**src/rtl/mc_ctrl_pkg.sv**
```systemverilog
// -----------------------------------------------------------------------------
// mc_ctrl_pkg
// Shared definitions for the multicycle RV32I control unit:
//   - FSM state encodings (4-bit, FETCH..TRAP)
//   - RV32I opcodes handled by the control unit
//   - ALUOp, ResultSrc, ALUSrcA, ALUSrcB, ImmSrc and ALUControl encodings
//   - imm_src_of(): opcode -> immediate format select
// -----------------------------------------------------------------------------
package mc_ctrl_pkg;

    // FSM state enumeration, kept as plain 4-bit constants so state_o is a
    // stable, tool-independent debug encoding.
    typedef logic [3:0] mc_state_t;

    localparam mc_state_t ST_FETCH    = 4'd0;
    localparam mc_state_t ST_DECODE   = 4'd1;
    localparam mc_state_t ST_MEMADR   = 4'd2;
    localparam mc_state_t ST_MEMREAD  = 4'd3;
    localparam mc_state_t ST_MEMWB    = 4'd4;
    localparam mc_state_t ST_MEMWRITE = 4'd5;
    localparam mc_state_t ST_EXECR    = 4'd6;
    localparam mc_state_t ST_EXECI    = 4'd7;
    localparam mc_state_t ST_ALUWB    = 4'd8;
    localparam mc_state_t ST_JAL      = 4'd9;
    localparam mc_state_t ST_BEQ      = 4'd10;
    localparam mc_state_t ST_TRAP     = 4'd11;

    // Opcodes (instr[6:0])
    localparam logic [6:0] OP_LW    = 7'b0000011;
    localparam logic [6:0] OP_SW    = 7'b0100011;
    localparam logic [6:0] OP_RTYPE = 7'b0110011;
    localparam logic [6:0] OP_ITYPE = 7'b0010011;
    localparam logic [6:0] OP_JAL   = 7'b1101111;
    localparam logic [6:0] OP_BEQ   = 7'b1100011;

    // ALUOp
    localparam logic [1:0] ALUOP_ADD   = 2'b00;
    localparam logic [1:0] ALUOP_SUB   = 2'b01;
    localparam logic [1:0] ALUOP_FUNCT = 2'b10;

    // ResultSrc
    localparam logic [1:0] RES_ALUOUT    = 2'b00;
    localparam logic [1:0] RES_DATA      = 2'b01;
    localparam logic [1:0] RES_ALURESULT = 2'b10;

    // ALUSrcA
    localparam logic [1:0] SRCA_PC    = 2'b00;
    localparam logic [1:0] SRCA_OLDPC = 2'b01;
    localparam logic [1:0] SRCA_RS1   = 2'b10;

    // ALUSrcB
    localparam logic [1:0] SRCB_RS2  = 2'b00;
    localparam logic [1:0] SRCB_IMM  = 2'b01;
    localparam logic [1:0] SRCB_FOUR = 2'b10;

    // ImmSrc
    localparam logic [1:0] IMM_I = 2'b00;
    localparam logic [1:0] IMM_S = 2'b01;
    localparam logic [1:0] IMM_B = 2'b10;
    localparam logic [1:0] IMM_J = 2'b11;

    // ALUControl codes produced by alu_decoder
    localparam logic [2:0] ALU_ADD = 3'b000;
    localparam logic [2:0] ALU_SUB = 3'b001;
    localparam logic [2:0] ALU_AND = 3'b010;
    localparam logic [2:0] ALU_OR  = 3'b011;
    localparam logic [2:0] ALU_SLT = 3'b101;

    // Immediate format for the extend unit; purely a function of the opcode.
    function automatic logic [1:0] imm_src_of(input logic [6:0] op);
        logic [1:0] imm;
        case (op)
            OP_LW, OP_ITYPE: imm = IMM_I;
            OP_SW:           imm = IMM_S;
            OP_BEQ:          imm = IMM_B;
            OP_JAL:          imm = IMM_J;
            default:         imm = IMM_I;
        endcase
        return imm;
    endfunction

endpackage

```
**src/rtl/alu_decoder.sv**
```systemverilog
// -----------------------------------------------------------------------------
// alu_decoder
// Translates ALUOp plus instruction fields into the ALU operation code.
// Ports:
//   alu_op_i      ALUOp: 00 add, 01 sub, 10 decode funct fields
//   op5_i         instr[5] (distinguishes R-type from I-type ALU ops)
//   funct3_i      instr[14:12]
//   funct7b5_i    instr[30]
//   alu_control_o ALU operation (add 000, sub 001, and 010, or 011, slt 101)
// -----------------------------------------------------------------------------
module alu_decoder
    import mc_ctrl_pkg::*;
(
    input  logic [1:0] alu_op_i,
    input  logic       op5_i,
    input  logic [2:0] funct3_i,
    input  logic       funct7b5_i,
    output logic [2:0] alu_control_o
);

    // Fixed add/sub for address and branch work, funct decode for ALU ops
    always_comb begin
        alu_control_o = ALU_ADD;
        case (alu_op_i)
            ALUOP_ADD: alu_control_o = ALU_ADD;
            ALUOP_SUB: alu_control_o = ALU_SUB;
            ALUOP_FUNCT: begin
                case (funct3_i)
                    3'b000: begin
                        // Only R-type uses instr[30] as sub; for addi it is an immediate bit
                        if (op5_i && funct7b5_i) begin
                            alu_control_o = ALU_SUB;
                        end else begin
                            alu_control_o = ALU_ADD;
                        end
                    end
                    3'b010:  alu_control_o = ALU_SLT;
                    3'b110:  alu_control_o = ALU_OR;
                    3'b111:  alu_control_o = ALU_AND;
                    default: alu_control_o = ALU_ADD;
                endcase
            end
            default: alu_control_o = ALU_ADD;
        endcase
    end

endmodule

```
**src/rtl/multicycle_control_unit.sv**
```systemverilog
// -----------------------------------------------------------------------------
// multicycle_control_unit
// Moore-FSM control for the multicycle RV32I datapath (lw, sw, R/I ALU, beq,
// jal). Sequences FETCH/DECODE/EXECUTE/MEM/WB and stalls FETCH, MEMREAD and
// MEMWRITE on the unified memory's mem_ready handshake.
//
// Build option: define MC_ILLEGAL_TRAP_EN to send unknown opcodes to a TRAP
// state (sticky illegal_o, exit only via reset). Without it an unknown opcode
// completes as a NOP and illegal_o is tied low.
//
// Parameters:
//   ALU_CTRL_W    width of ALUControl (>= 3)
//   IMM_SRC_W     width of ImmSrc (>= 2)
//   MEM_HANDSHAKE 1: wait for mem_ready, 0: mem_ready treated as always 1
// Ports:
//   clk, rst_n                  clock, async active-low reset
//   op, funct3, funct7b5        instruction fields from the IR
//   zero                        ALU zero flag (beq)
//   mem_ready                   memory access completes this cycle
//   PCWrite, AdrSrc, MemWrite,
//   IRWrite, RegWrite           datapath enables / address select
//   ResultSrc, ALUSrcA, ALUSrcB mux selects
//   ImmSrc, ALUControl          extend format and ALU operation
//   illegal_o                   sticky illegal-opcode flag
//   state_o                     current FSM state (debug)
// -----------------------------------------------------------------------------
module multicycle_control_unit
    import mc_ctrl_pkg::*;
#(
    parameter int ALU_CTRL_W    = 3,
    parameter int IMM_SRC_W     = 2,
    parameter int MEM_HANDSHAKE = 1
) (
    input  logic                  clk,
    input  logic                  rst_n,
    input  logic [6:0]            op,
    input  logic [2:0]            funct3,
    input  logic                  funct7b5,
    input  logic                  zero,
    input  logic                  mem_ready,
    output logic                  PCWrite,
    output logic                  AdrSrc,
    output logic                  MemWrite,
    output logic                  IRWrite,
    output logic                  RegWrite,
    output logic [1:0]            ResultSrc,
    output logic [1:0]            ALUSrcA,
    output logic [1:0]            ALUSrcB,
    output logic [IMM_SRC_W-1:0]  ImmSrc,
    output logic [ALU_CTRL_W-1:0] ALUControl,
    output logic                  illegal_o,
    output logic [3:0]            state_o
);

    mc_state_t   state_q;
    mc_state_t   state_d;
    logic        mem_ok_s;
    logic        pc_update_s;
    logic        branch_s;
    logic        adr_src_s;
    logic        mem_write_s;
    logic        ir_write_s;
    logic        reg_write_s;
    logic [1:0]  result_src_s;
    logic [1:0]  alu_src_a_s;
    logic [1:0]  alu_src_b_s;
    logic [1:0]  alu_op_s;
    logic [2:0]  alu_ctrl_s;

    assign mem_ok_s = (MEM_HANDSHAKE != 0) ? mem_ready : 1'b1;

    // State register; the async reset lands in FETCH from any state
    always_ff @(posedge clk or negedge rst_n) begin
        if (!rst_n) begin
            state_q <= ST_FETCH;
        end else begin
            state_q <= state_d;
        end
    end

    // Next-state logic
    always_comb begin
        state_d = state_q;
        case (state_q)
            ST_FETCH: begin
                if (mem_ok_s) begin
                    state_d = ST_DECODE;
                end else begin
                    state_d = ST_FETCH;
                end
            end
            ST_DECODE: begin
                case (op)
                    OP_LW, OP_SW: state_d = ST_MEMADR;
                    OP_RTYPE:     state_d = ST_EXECR;
                    OP_ITYPE:     state_d = ST_EXECI;
                    OP_JAL:       state_d = ST_JAL;
                    OP_BEQ:       state_d = ST_BEQ;
`ifdef MC_ILLEGAL_TRAP_EN
                    default:      state_d = ST_TRAP;
`else
                    // PC was already advanced in FETCH, so this retires as a NOP
                    default:      state_d = ST_FETCH;
`endif
                endcase
            end
            ST_MEMADR: begin
                if (op == OP_LW) begin
                    state_d = ST_MEMREAD;
                end else begin
                    state_d = ST_MEMWRITE;
                end
            end
            ST_MEMREAD: begin
                if (mem_ok_s) begin
                    state_d = ST_MEMWB;
                end else begin
                    state_d = ST_MEMREAD;
                end
            end
            ST_MEMWB:    state_d = ST_FETCH;
            ST_MEMWRITE: begin
                if (mem_ok_s) begin
                    state_d = ST_FETCH;
                end else begin
                    state_d = ST_MEMWRITE;
                end
            end
            ST_EXECR:    state_d = ST_ALUWB;
            ST_EXECI:    state_d = ST_ALUWB;
            ST_ALUWB:    state_d = ST_FETCH;
            ST_JAL:      state_d = ST_ALUWB;
            ST_BEQ:      state_d = ST_FETCH;
            ST_TRAP:     state_d = ST_TRAP;
            default:     state_d = ST_FETCH;
        endcase
    end

    // Moore output decode; only FETCH's enables look at mem_ready
    always_comb begin
        pc_update_s  = 1'b0;
        branch_s     = 1'b0;
        adr_src_s    = 1'b0;
        mem_write_s  = 1'b0;
        ir_write_s   = 1'b0;
        reg_write_s  = 1'b0;
        result_src_s = RES_ALUOUT;
        alu_src_a_s  = SRCA_PC;
        alu_src_b_s  = SRCB_RS2;
        alu_op_s     = ALUOP_ADD;
        case (state_q)
            ST_FETCH: begin
                ir_write_s   = mem_ok_s;
                pc_update_s  = mem_ok_s;
                alu_src_a_s  = SRCA_PC;
                alu_src_b_s  = SRCB_FOUR;
                result_src_s = RES_ALURESULT;
            end
            ST_DECODE: begin
                // Branch target OldPC + imm is precomputed here into ALUOut
                alu_src_a_s = SRCA_OLDPC;
                alu_src_b_s = SRCB_IMM;
            end
            ST_MEMADR: begin
                alu_src_a_s = SRCA_RS1;
                alu_src_b_s = SRCB_IMM;
            end
            ST_MEMREAD: begin
                adr_src_s    = 1'b1;
                result_src_s = RES_ALUOUT;
            end
            ST_MEMWB: begin
                result_src_s = RES_DATA;
                reg_write_s  = 1'b1;
            end
            ST_MEMWRITE: begin
                // Held high for the whole wait so the memory sees a stable request
                adr_src_s    = 1'b1;
                mem_write_s  = 1'b1;
                result_src_s = RES_ALUOUT;
            end
            ST_EXECR: begin
                alu_src_a_s = SRCA_RS1;
                alu_src_b_s = SRCB_RS2;
                alu_op_s    = ALUOP_FUNCT;
            end
            ST_EXECI: begin
                alu_src_a_s = SRCA_RS1;
                alu_src_b_s = SRCB_IMM;
                alu_op_s    = ALUOP_FUNCT;
            end
            ST_ALUWB: begin
                result_src_s = RES_ALUOUT;
                reg_write_s  = 1'b1;
            end
            ST_JAL: begin
                // ALU forms OldPC+4 (link value); PC loads the target from ALUOut
                alu_src_a_s  = SRCA_OLDPC;
                alu_src_b_s  = SRCB_FOUR;
                result_src_s = RES_ALUOUT;
                pc_update_s  = 1'b1;
            end
            ST_BEQ: begin
                alu_src_a_s  = SRCA_RS1;
                alu_src_b_s  = SRCB_RS2;
                alu_op_s     = ALUOP_SUB;
                result_src_s = RES_ALUOUT;
                branch_s     = 1'b1;
            end
            ST_TRAP: begin
                pc_update_s = 1'b0;
            end
            default: begin
                pc_update_s = 1'b0;
            end
        endcase
    end

    alu_decoder u_alu_decoder (
        .alu_op_i      (alu_op_s),
        .op5_i         (op[5]),
        .funct3_i      (funct3),
        .funct7b5_i    (funct7b5),
        .alu_control_o (alu_ctrl_s)
    );

    // Enables are gated with rst_n so nothing writes while reset is held
    assign PCWrite    = rst_n & (pc_update_s | (branch_s & zero));
    assign IRWrite    = rst_n & ir_write_s;
    assign MemWrite   = rst_n & mem_write_s;
    assign RegWrite   = rst_n & reg_write_s;
    assign AdrSrc     = adr_src_s;
    assign ResultSrc  = result_src_s;
    assign ALUSrcA    = alu_src_a_s;
    assign ALUSrcB    = alu_src_b_s;
    assign ImmSrc     = IMM_SRC_W'(imm_src_of(op));
    assign ALUControl = ALU_CTRL_W'(alu_ctrl_s);
    assign state_o    = state_q;

`ifdef MC_ILLEGAL_TRAP_EN
    logic illegal_q;
    logic illegal_d;

    // Flag sets on entry to TRAP and stays set until reset
    always_comb begin
        illegal_d = illegal_q | (state_d == ST_TRAP);
    end

    // Sticky illegal-opcode register
    always_ff @(posedge clk or negedge rst_n) begin
        if (!rst_n) begin
            illegal_q <= 1'b0;
        end else begin
            illegal_q <= illegal_d;
        end
    end

    assign illegal_o = illegal_q;
`else
    assign illegal_o = 1'b0;
`endif

endmodule
```
**config.mk**
```make
export PLATFORM = asap7
export DESIGN_NAME = multicycle_control_unit
export DESIGN_NICKNAME = d
export VERILOG_FILES = /design/src/rtl/mc_ctrl_pkg.sv /design/src/rtl/alu_decoder.sv /design/src/rtl/multicycle_control_unit.sv
export SDC_FILE = /design/constraint.sdc
export NUM_CORES = 1
export LEC_CHECK = 0
export BUFFER_PORTS_ARGS = -buffer_cell BUFx2_ASAP7_75t_R
export CAP_MARGIN = 20
export CORE_MARGIN = 1
export CORE_UTILIZATION = 49
export CORNER = TC
export DETAILED_ROUTE_END_ITERATION = 7
export GPL_TIMING_DRIVEN = 0
export HOLD_SLACK_MARGIN = 10.0
export PLACE_DENSITY = 0.85
export SETUP_SLACK_MARGIN = 2.0
export SLEW_MARGIN = 20
export SYNTH_ARGS = -nofsm -noshare
export SYNTH_HDL_FRONTEND = slang
export SYNTH_SLANG_ARGS = --single-unit
```
**constraint.sdc**
```tcl
# times in ps, capacitances in fF
create_clock -name clk -period 615 [get_ports clk]
set_clock_uncertainty 15 [all_clocks]
set_input_delay 30.75 -clock clk [delete_from_list [all_inputs] [get_ports clk]]
set_output_delay 30.75 -clock clk [all_outputs]
set_load 1 [all_outputs]
```
==> impl_summary.md, run 1 <==
Route
The wire length on M3 is 92 um. The average routed wire per standard cell is 1.28 um. The post-detailed-route DRC marker count is 0.

The M4 wirelength from detailed routing is around 28 um. Dividing the detail-routed via count by the number of cells gives 5.78. The antenna violation net count after detailed routing is 0. The pre-antenna-repair detailed-routing pass consisted of 4 iterations.

Wires add up to 196 um. The detailed router finished its first iteration with 25 violations. The number of vias in the routed layout is 885.

The M2 layer wirelength in the final routing is 63 um.

Timing
The total negative slack for setup checks is 0 ps. Setup repair after global routing left no endpoint under its margin. The hold violation count in the final report was 0. After layout, the worst path uses a little under half of the clock period.

The maximum operating frequency is 3580 MHz. Setup violations remaining at the end of the flow were counted as 0. The setup slack of the critical path after layout is 336 ps.

The final count of pins violating max slew was 0. The worst pin sits at a relative slew slack of 84.7%. The routed design could run at a clock period as short as about 280 ps. The worst-margin pin slew is 49.0 ps.

Cells and area
The post-route core utilization is about 74%. The filler cells instantiated in the layout total 107. At the end of the flow, the number of nets in the layout was 140. The fraction of layout cells with a size suffix above 1 is 50.4%. The number of antenna diodes in the final layout is 0. The post-synthesis to final-layout area growth is 44.3%. Once layout is complete, the cells apart from fillers number 153. The register with the most flip-flops in the layout has 4 of them.

CTS
The number of buffers between clock root and the deepest sink is 2. The clock net in this run drives a total of 4 sinks. The TritonCTS clock tree is done. CTS placed an instance of BUFx2_ASAP7_75t_R at the clock tree root. The post-CTS setup-driven buffer insertion count is 0.

In this run the number of H-tree levels came out at 1. The clock edge transition at the registers on the reported setup and hold paths is around 9.2 ps. The number of hold buffers added after cts is 2. After clock tree synthesis, the repair step resized 0 gates. The clock reaches the later pin of the worst-skew pair after 34 ps. TritonCTS created 3 clock buffers.

Worst setup path
The critical path starts at state_o[1]. The required time reported for the critical path endpoint is approximately 570 ps. The maximum fanout along the worst path is 10. The critical path arrival is ~230 ps. The worst setup path is captured at a primary output.

The critical register-to-register path startpoint is state_o[1]. STA classifies the critical path startpoint as a register. The critical path is of the register to primary output type.

Logic synthesis
The synthesis warning total is 1. The number of synthesized register bits is 4. The cell count after synthesis is 81.

The per-instance average area after synthesis is about 0.11 sq um. After synthesis, flip-flops and latches occupy 17.4% of the total area. The netlist area before placement is 8.69 sq um.

The number of unique standard cell types used by synthesis is 31.

Floorplanning
For this configuration, the core starts out at a cell density of 51.6%. The floorplan step defined a die boundary enclosing 38.6 sq um. The height of the chip is 6.21 um. 36 I/O pins were placed. The core footprint is 16.8 sq um. In this run the horizontal extent of the chip is a little over 6 um.

The row count is 15.

Status
The run finished with clean final reports.

Run
The number of max-cap violations is 0.

Hold path
The type of the tightest min-delay check is primary input to asynchronous set/reset pin.

Global route
The number of global-route vias before repair was 843. The global router's overall resource usage is ~6.9%. The pin count of the biggest net entering global routing is 11.

After global routing the overflow that remains totals 0. The wire length of the first global-routing pass is between 300 and 400 um.

Placement
The wire-length estimate of the detail-placed layout is 168 um. Counting tap cells, the placed design contains a total of between 100 and 150 instances. The routability-driven placement congestion ratio is about 0.54. The total of buffers placed on input and output ports is 34. The post-placement setup slack is 371 ps.

Power and ir drop
In this run the static leakage power is 11.4 nW. Power spread over the standard cell area amounts to 2210 mW/mm^2. Across the VDD grid, the largest voltage drop is ~0.00094 V.
==> cell usage in the layout (no fill, tap or decap), types with 3 or more instances in the layout <==
cell	instances
AND3x1_ASAP7_75t_R	15
TIEHIx1_ASAP7_75t_R	4
AND2x2_ASAP7_75t_R	5
INVx1_ASAP7_75t_R	7
NOR2x1_ASAP7_75t_R	5
DFFASRHQNx1_ASAP7_75t_R	4
AO21x1_ASAP7_75t_R	8
AO32x1_ASAP7_75t_R	5
OA21x2_ASAP7_75t_R	4
AND4x1_ASAP7_75t_R	3
BUFx2_ASAP7_75t_R	40
==> kinds of logic (layout without fill, tap and decap cells) <==
| group | after synthesis | after routing | synth area share (%) |
|---|---|---|---|
| compound gates | 23 | 23 | 28.4 |
| buf+inv | 15 | 54 | 12.1 |
| xor+xnor | 2 | 2 | 3.86 |
| simple gates | 35 | 35 | 37.2 |
| other cells | 2 | 5 | 1.01 |
| flops | 4 | 4 | 17.4 |
==> final timing paths <==
kind | endpoint | depth (start not counted) | slack [ps]
worst max register to register | state_o[0] | 5 | 387
min in group clk | state_o[2] | 3 | 26
worst min-delay path | state_o[0] | 3 | 12
max in group asynchronous | state_o[1] | 3 | 554
worst max-delay path | PCWrite | 6 | 336
worst min register to register | state_o[3] | 2 | 91
==> routing by layer <==
metal	track usage, %	part of all wire (%)	up-vias
M7	0	0	-
M6	0	0	0
M5	3.60	6.1	0
M4	4.68	14	14
M3	13.3	47	57
M2	12.3	32	442
M1	-	-	372
==> critical path: stages, from the launching register on <==
cell and delay (ps):
DFFASRHQNx1_ASAP7_75t_R 67, BUFx3_ASAP7_75t_R 35, NOR2x1_ASAP7_75t_R 13, AO22x1_ASAP7_75t_R 24, AO21x1_ASAP7_75t_R 19, AND3x1_ASAP7_75t_R 24, BUFx2_ASAP7_75t_R 19
==> layout make-up <==
class                      instances  area [sq um]  area share [%]
buffer                             5         0.510            4.07
clock buffer                       3         0.219            1.74
inverter                          10         0.539            4.30
multi-input combinational         60          6.04            48.1
sequential                         4          1.52            12.1
tap                               30         0.875            6.98
tie                                5         0.219            1.74
timing repair buffer              36          2.62            20.9
==> through the flow <==
stage	hold slack (ps)	cell area [sq um]	power [mW]
finish	12.4	12.5	0.0277
global route	12.9	12.5	0.0290
CTS	12.8	12.5	0.0279
global placement	13.9	12.2	0.0198
detailed placement	14.2	12.2	0.0199
floorplan	-5.41	8.82	0.0148
==> Yosys cell counts <==
| cell | n | share of area, % |
|---|---|---|
| AND3x1_ASAP7_75t_R | 15 | 15 |
| AO21x1_ASAP7_75t_R | 8 | 8.1 |
| INVx1_ASAP7_75t_R | 7 | 3.5 |
| AND2x2_ASAP7_75t_R | 5 | 5.0 |
| AO32x1_ASAP7_75t_R | 5 | 6.7 |
| NOR2x1_ASAP7_75t_R | 5 | 5.0 |
| DFFASRHQNx1_ASAP7_75t_R | 4 | 17 |
| OA21x2_ASAP7_75t_R | 4 | 4.7 |
| AND4x1_ASAP7_75t_R | 3 | 3.5 |
| BUFx3_ASAP7_75t_R | 2 | 2.0 |
| INVx4_ASAP7_75t_R | 2 | 2.0 |
| NAND2x1_ASAP7_75t_R | 2 | 2.0 |
| AND2x4_ASAP7_75t_R | 1 | 1.7 |
| AND3x2_ASAP7_75t_R | 1 | 1.2 |
| AND5x1_ASAP7_75t_R | 1 | 1.3 |
| AO21x2_ASAP7_75t_R | 1 | 1.2 |
| AO221x1_ASAP7_75t_R | 1 | 1.7 |
| AO221x2_ASAP7_75t_R | 1 | 1.8 |
| AO22x1_ASAP7_75t_R | 1 | 1.5 |
| BUFx2_ASAP7_75t_R | 1 | 0.84 |
| BUFx4f_ASAP7_75t_R | 1 | 1.3 |
| BUFx6f_ASAP7_75t_R | 1 | 1.7 |
| INVx2_ASAP7_75t_R | 1 | 0.67 |
| OA211x2_ASAP7_75t_R | 1 | 1.3 |
| OAI21x1_ASAP7_75t_R | 1 | 1.3 |
| OR3x1_ASAP7_75t_R | 1 | 1.0 |
| OR5x1_ASAP7_75t_R | 1 | 1.3 |
| TIEHIx1_ASAP7_75t_R | 1 | 0.50 |
| TIELOx1_ASAP7_75t_R | 1 | 0.50 |
| XOR2x1_ASAP7_75t_R | 1 | 2.0 |
| XOR2x2_ASAP7_75t_R | 1 | 1.8 |
==> power by group <==
part	total [mW]	internal (mW)	switching [mW]
clock	0.00766	0.00489	0.00277
sequential	0.00529	0.00509	0.000199
combinational	0.0148	0.00794	0.00682
Note: power is estimated with default switching activity, not from simulation.
==> run 2, diff against run 1 <==
Settings changed: CORE_UTILIZATION 49 to 46, PLACE_DENSITY 0.85 to 0.81.
Clock period 615 ps to 270 ps, I/O delays scaled along.
==> impl_summary.md, run 2 (same netlist as run 1, synthesis figures left out) <==
Timing
Setup repair after global routing left no endpoint under its margin. The post-route worst hold slack is 10.4 ps (-2.05 ps). The maximum operating frequency is 3880 MHz.

The final critical delay including setup and external delays is 258 ps. The final count of pins violating max slew came to 0 (unchanged). The setup slack of the critical path after layout was 12.2 ps (-323 ps). The hold violation count in the final report came to 0 (unchanged). The count of final setup violators came to 0 (unchanged). The total negative slack for setup checks came to 0 ps (unchanged). The worst-margin pin slew came to 48.0 ps (-1.05 ps). Dividing the final minimum period by the clock period gives 95.5%. The worst max-slew margin expressed relative to the limit is 85.0% (+0.33 points).

Route
The M2 layer wirelength in the final routing is 80 um (+27%). The number of search-and-repair iterations in the first detailed-routing pass is 2 (-2). The routed wire length is 213 um (+8.7%). The antenna violation net count after detailed routing is 0 (unchanged).

The post-detailed-route DRC marker count is 0 (unchanged). The vias per cell is 5.99 (+3.6%). The first-iteration detailed-routing DRC count is 69 (+180%).

The number of vias in the routed layout was 935 (+5.6%). The M4 wirelength from detailed routing is 19 um (-32%). The wire length on M3 is 103 um (+12%). The average routed wire per standard cell is 1.37 um (+6.6%).

Placement
The routability-driven placement congestion ratio was 0.524 (-2.7%). The post-placement setup slack came to 42.9 ps (-328 ps). The placed wire-length estimate was 174 um (+3.9%). The total of buffers placed on input and output ports is 34 (unchanged).

Worst setup path
The buffering stage count on the worst path with inverters included is 3 (+1). The standard cell with the maximum stage delay on the critical path is DFFASRHQNx1_ASAP7_75t_R. The kind of end point of the critical path is a primary output.

The maximum cell stage delay along the critical path came to 64 ps (-3 ps). The maximum fanout along the worst path came to 10 (unchanged). The critical path arrival is 229 ps (-4 ps).

The worst reg2reg path depth is 4 (-1). The kind of cell adding the most delay to the critical path is buffers and inverters. In this run the critical register-to-register path is launched from state_o[3]. The worst register-to-register path ends at state_o[1]. The worst reg-to-reg setup slack is 48 ps (-339 ps).

The kind of critical path is register to primary output. The kind of start point of the critical path is a register. The signal on the critical path passes through BUFx4f -> INVx4 -> AND3x1 -> AO32x1 -> BUFx2. The required time reported for the critical path endpoint is 242 ps (-328 ps).

CTS
The number of sinks on the clock net is 4 (unchanged). The number of buffers between clock root and the deepest sink was 2 (unchanged). The clock insertion delay at the later pin of the skew report is 34 ps (about the same).

The TritonCTS clock tree is done. The number of instances resized during post-cts repair is 0 (unchanged). The number of buffers inserted during clock tree synthesis came to 3 (unchanged). The cell sitting at the root of the clock tree is a BUFx2_ASAP7_75t_R. The maximum level of the CTS H-tree is 1 (unchanged).

The clock edge transition at the registers on the reported setup and hold paths is 10 ps (about the same).

Cells and area
The commonest non-fill, non-tap cell in the layout is BUFx2_ASAP7_75t_R. In the layout the commonest cells are 42 x BUFx2_ASAP7_75t_R, 15 x AND3x1_ASAP7_75t_R, 8 x AO21x1_ASAP7_75t_R, 7 x INVx1_ASAP7_75t_R. The fraction of layout cells with a size suffix above 1 is 51.6% (+1.2 points).

The number of antenna diodes is 0 (unchanged). Compared with the post-synthesis result, the final layout area differs by 47.0%. The post-route core utilization is 73.0% (-1.5 points). The net total in the final layout is 143 (+2.1%). The number of flip-flops in the largest register was 4 (unchanged).

Global route
The global router's overall resource usage is 6.70% (-0.17 points). The number of global-route vias before repair is 862 (+2.3%). The pin count of the biggest net entering global routing was 11 (unchanged). The aggregate global routing overflow came to 0 (unchanged). The wire length of the first global-routing pass came to 359 um (+7.8%).

Status
The run finished with clean final reports.

Floorplanning
The number of placed I/O pins was 36 (unchanged). The height of the chip was 6.35 um (+2.2%). The total die area came to 40.3 sq um (+4.4%).

The row count is 15 (unchanged). The die width is 6.35 um (+2.2%). The starting density of the core was 49.7% (-1.9 points). The core footprint is 17.5 sq um (+3.9%).

Power and ir drop
The maximum vdd ir drop was 0.00292 V (+210%). The power density relative to cell area was 5020 mW/mm^2 (+130%). The leakage power of the design came to 11.7 nW (+3.0%).

Hold path
The type of the tightest min-delay check is primary input to asynchronous set/reset pin.

Run
The number of max-cap violations is 0 (unchanged).
[run 2: cell type report]
class                           count  area [sq um]
Timing Repair Buffer               39          2.86
Buffer                              5         0.510
Fill cell                         120          4.72
Multi-Input combinational cell     60          6.04
Inverter                           10         0.539
Sequential cell                     4          1.52
Tap cell                           30         0.875
Clock buffer                        3         0.219
Tie cell                            5         0.219
[run 2: metal layers]
layer / share of wire (%) / GRT usage [%] / vias up
M7: 0 / 0 / -
M6: 0 / 0 / 0
M5: 4.2 / 2.95 / 0
M4: 8.9 / 2.58 / 16
M3: 48 / 12.7 / 70
M2: 38 / 14.5 / 472
M1: - / - / 377
[run 2: report_power, final]
group	switching [mW]	total, mW	internal (mW)	leakage [nW]
Clock	0.00658	0.0177	0.0111	0.205
Combinational	0.0158	0.0344	0.0185	10.9
Sequential	0.000423	0.0120	0.0116	0.591
Total	0.0228	0.0641	0.0413	11.7
[run 2: worst max-delay path by stage]
| stage | from | end | slack (ps) | cells past startpoint |
|---|---|---|---|---|
| after global placement | state_o[1] | state_o[0] | 43 | 5 |
| after floorplan | state_o[1] | state_o[0] | 51 | 5 |
| after global routing | state_o[2] | ALUControl[0] | 6 | 5 |
| final | state_o[2] | ALUControl[0] | 12 | 5 |
| after CTS | state_o[1] | PCWrite | 8 | 6 |
| after detailed placement | state_o[1] | state_o[0] | 43 | 5 |
[run 2: through the flow]
step,total power [mW],cells,instance area (sq um)
6_report,0.0641,156,12.8
5_1_grt,0.0665,156,12.8
4_1_cts,0.0640,155,12.7
3_5_place_dp,0.0455,148,12.2
3_3_place_gp,0.0452,148,12.2
2_1_floorplan,0.0337,84,8.82
[run 2: worst min-delay path, cell delays in order]
cell	delay (ps)
BUFx2_ASAP7_75t_R	13
BUFx2_ASAP7_75t_R	16
BUFx2_ASAP7_75t_R	20
BUFx2_ASAP7_75t_R	24
[run 2: timing repair]
item,CTS,global route
hold buffers,4,0
hold endpoints to repair,5,0
setup buffers,0,1
endpoints found under the setup margin,0,1
==> run 3, diff against run 2 <==
Settings changed: RECOVER_POWER set to 100.
==> impl_summary.md, run 3 (same netlist as run 1, synthesis figures left out) <==
Power and ir drop
The maximum vdd ir drop is 0.00293 V (+0.14%). The switching part of the total is 35.6% (+0.040 points). The share of total power in the clock network was 27.8% (about the same).

The part of the total power dissipated in combinational logic is 53.5% (about the same). The power density relative to cell area is 5030 mW/mm^2 (+0.16%). The share of total power in sequential cells is 18.7% (about the same). The net switching power of the design is 0.0228 mW (about the same).

The cell-internal power is 0.0412 mW (-0.13%). The leakage power of the design is 11.6 nW (-1.2%).

Route
The antenna violation net count after detailed routing is 0 (unchanged). The vias per cell is 6.03 (+0.53%). The number of search-and-repair iterations in the first detailed-routing pass is 2 (unchanged). The first-iteration detailed-routing DRC count is 58 (-16%). The M2 layer wirelength in the final routing is 81 um (+1.3%). The wire length on M3 is 103 um (unchanged).

The detailed router used layers up to and including M5. The number of vias in the routed layout is 940 (+0.53%). The M4 wirelength from detailed routing is 20 um (+5.3%). The routed wire length is 214 um (+0.47%). The post-detailed-route DRC marker count is 0 (unchanged). The average routed wire per standard cell came to 1.37 um (+0.47%).

Worst setup path
The required time reported for the critical path endpoint is 242 ps (about the same). Traced cell by cell, the critical path runs through BUFx4f -> INVx4 -> AND3x1 -> AO32x1 -> BUFx2. The critical path arrival came to 229 ps (about the same).

The number of stages on the worst setup path is 5 (unchanged). The kind of critical path is register to primary output. The buffering stage count on the worst path with inverters included is 3 (unchanged). The worst setup path is captured at a primary output. The kind of start point of the critical path is a register. Among all stages on the critical path, the largest delay is contributed by DFFASRHQNx1_ASAP7_75t_R. The cell family contributing the most delay on the critical path is buffers and inverters.

The maximum fanout along the worst path is 10 (unchanged). The maximum cell stage delay along the critical path came to 64 ps (about the same). The worst reg2reg path depth is 5 (+1).

Floorplanning
The starting density of the core is 49.7% (unchanged). The die width is 6.35 um (unchanged). The number of placed I/O pins is 36 (unchanged). The total die area is 40.3 sq um (unchanged). The core footprint is 17.5 sq um (unchanged). The height of the chip came to 6.35 um (unchanged). The row count came to 15 (unchanged).

Timing
The total negative slack for setup checks was 0 ps (unchanged). The period utilization is 95.5% (about the same). The final count of pins violating max slew was 0 (unchanged). The final critical delay including setup and external delays is 258 ps (+0.116 ps). The worst-margin pin slew is 48.5 ps (+0.505 ps). The count of final setup violators is 0 (unchanged). Setup repair after global routing left no endpoint under its margin.

The maximum operating frequency is 3880 MHz (about the same). The hold violation count in the final report is 0 (unchanged). The worst max-slew margin expressed relative to the limit is 84.8% (-0.16 points).

Hold path
In this run the worst hold path is classified as primary input to asynchronous set/reset pin.

Cells and area
The count of fill cells added during filler insertion came to 120 (unchanged). In the layout the commonest cells are 44 x BUFx2_ASAP7_75t_R, 15 x AND3x1_ASAP7_75t_R, 8 x AO21x1_ASAP7_75t_R, 7 x INVx1_ASAP7_75t_R. The post-synthesis to final-layout area growth is 46.6%. The net total in the final layout is 143 (unchanged). The number of antenna diodes is 0 (unchanged). The number of flip-flops in the largest register is 4 (unchanged). Leaving out fill and tap cells, the most frequent cell in the layout is BUFx2_ASAP7_75t_R.

The post-route core utilization came to 72.8% (-0.17 points). The fraction of layout cells with a size suffix above 1 was 51.6% (unchanged).

Global route
The aggregate global routing overflow is 0 (unchanged). The number of global-route vias before repair is 862 (unchanged). The global router's overall resource usage is 6.70% (unchanged). The wire length of the first global-routing pass is 359 um (unchanged). The pin count of the biggest net entering global routing is 11 (unchanged).

CTS
Clock tree synthesis selected as its root buffer the cell BUFx2_ASAP7_75t_R. The number of sinks on the clock net was 4 (unchanged). The maximum level of the CTS H-tree is 1 (unchanged). The clock edge transition at the registers on the reported setup and hold paths came to 10 ps (about the same). TritonCTS built the clock tree.

The number of buffers inserted during clock tree synthesis is 3 (unchanged). The number of instances resized during post-cts repair came to 0 (unchanged). The number of buffers between clock root and the deepest sink is 2 (unchanged).

The clock insertion delay at the later pin of the skew report is 34 ps (about the same).

Placement
The routability-driven placement congestion ratio is 0.524 (unchanged). The placed wire-length estimate is 174 um (unchanged). The total of buffers placed on input and output ports is 34 (unchanged).

Run
The number of max-cap violations came to 0 (unchanged).

Status
The run finished with clean final reports.
[run 3: repair_timing]
action                                  4_1_cts  5_1_grt
hold buffers                                  4        0
endpoints found under the setup margin        0        1
setup buffers                                 0        1
endpoints found under the hold margin         5        0
[run 3: path summary, 6_finish.rpt]
path | startpoint | endpoint | slack [ps]
worst max-delay path | state_o[2] | ALUControl[0] | 12
worst min-delay path | rst_n | state_o[2] | 10
worst max register to register | state_o[1] | state_o[0] | 46
worst min register to register | state_o[3] | state_o[3] | 91
max in group asynchronous | rst_n | state_o[3] | 211
min in group clk | op[1] | state_o[1] | 13
[run 3: per-layer routing]
layer	vias up	GRT usage, %
M3	75	12.7
M6	0	0
M4	14	2.58
M1	377	-
M7	-	0
M2	474	14.5
M5	0	2.95
[run 3: worst register-to-register path, stage delays in order, from the launching register on]
cell and delay [ps]:
DFFASRHQNx1_ASAP7_75t_R 58, BUFx2_ASAP7_75t_R 37, AO21x1_ASAP7_75t_R 27, OR3x1_ASAP7_75t_R 36
OAI21x1_ASAP7_75t_R 10, AO221x2_ASAP7_75t_R 22
[run 3: power groups by stage]
stage	sequential (mW)	combinational, mW	clock [mW]
5_1_grt	0.0121	0.0359	0.0185
2_1_floorplan	0.0122	0.0215	0
6_report	0.0120	0.0343	0.0178
4_1_cts	0.0120	0.0343	0.0177
3_5_place_dp	0.0122	0.0332	0
3_3_place_gp	0.0122	0.0330	0
[run 3: cell type report]
type / count / area [sq um] / area share (%)
Sequential cell: 4 / 1.52 / 11.9
Tie cell: 5 / 0.219 / 1.72
Buffer: 5 / 0.496 / 3.89
Timing Repair Buffer: 39 / 2.84 / 22.3
Tap cell: 30 / 0.875 / 6.86
Clock buffer: 3 / 0.219 / 1.72
Inverter: 10 / 0.539 / 4.23
Multi-Input combinational cell: 60 / 6.04 / 47.4
[run 3: stage by stage]
step | cell area, sq um | std cells | total power [mW] | hold WS [ps] | worst slack, ps
after floorplan | 8.82 | 84 | 0.0337 | -22.7 | 51.3
after global placement | 12.2 | 148 | 0.0452 | -3.21 | 42.7
after detailed placement | 12.2 | 148 | 0.0455 | -3.08 | 42.9
after CTS | 12.7 | 155 | 0.0640 | 10.5 | 8.41
after global routing | 12.7 | 156 | 0.0664 | 11.4 | 3.85
final | 12.7 | 156 | 0.0640 | 10.2 | 12.1
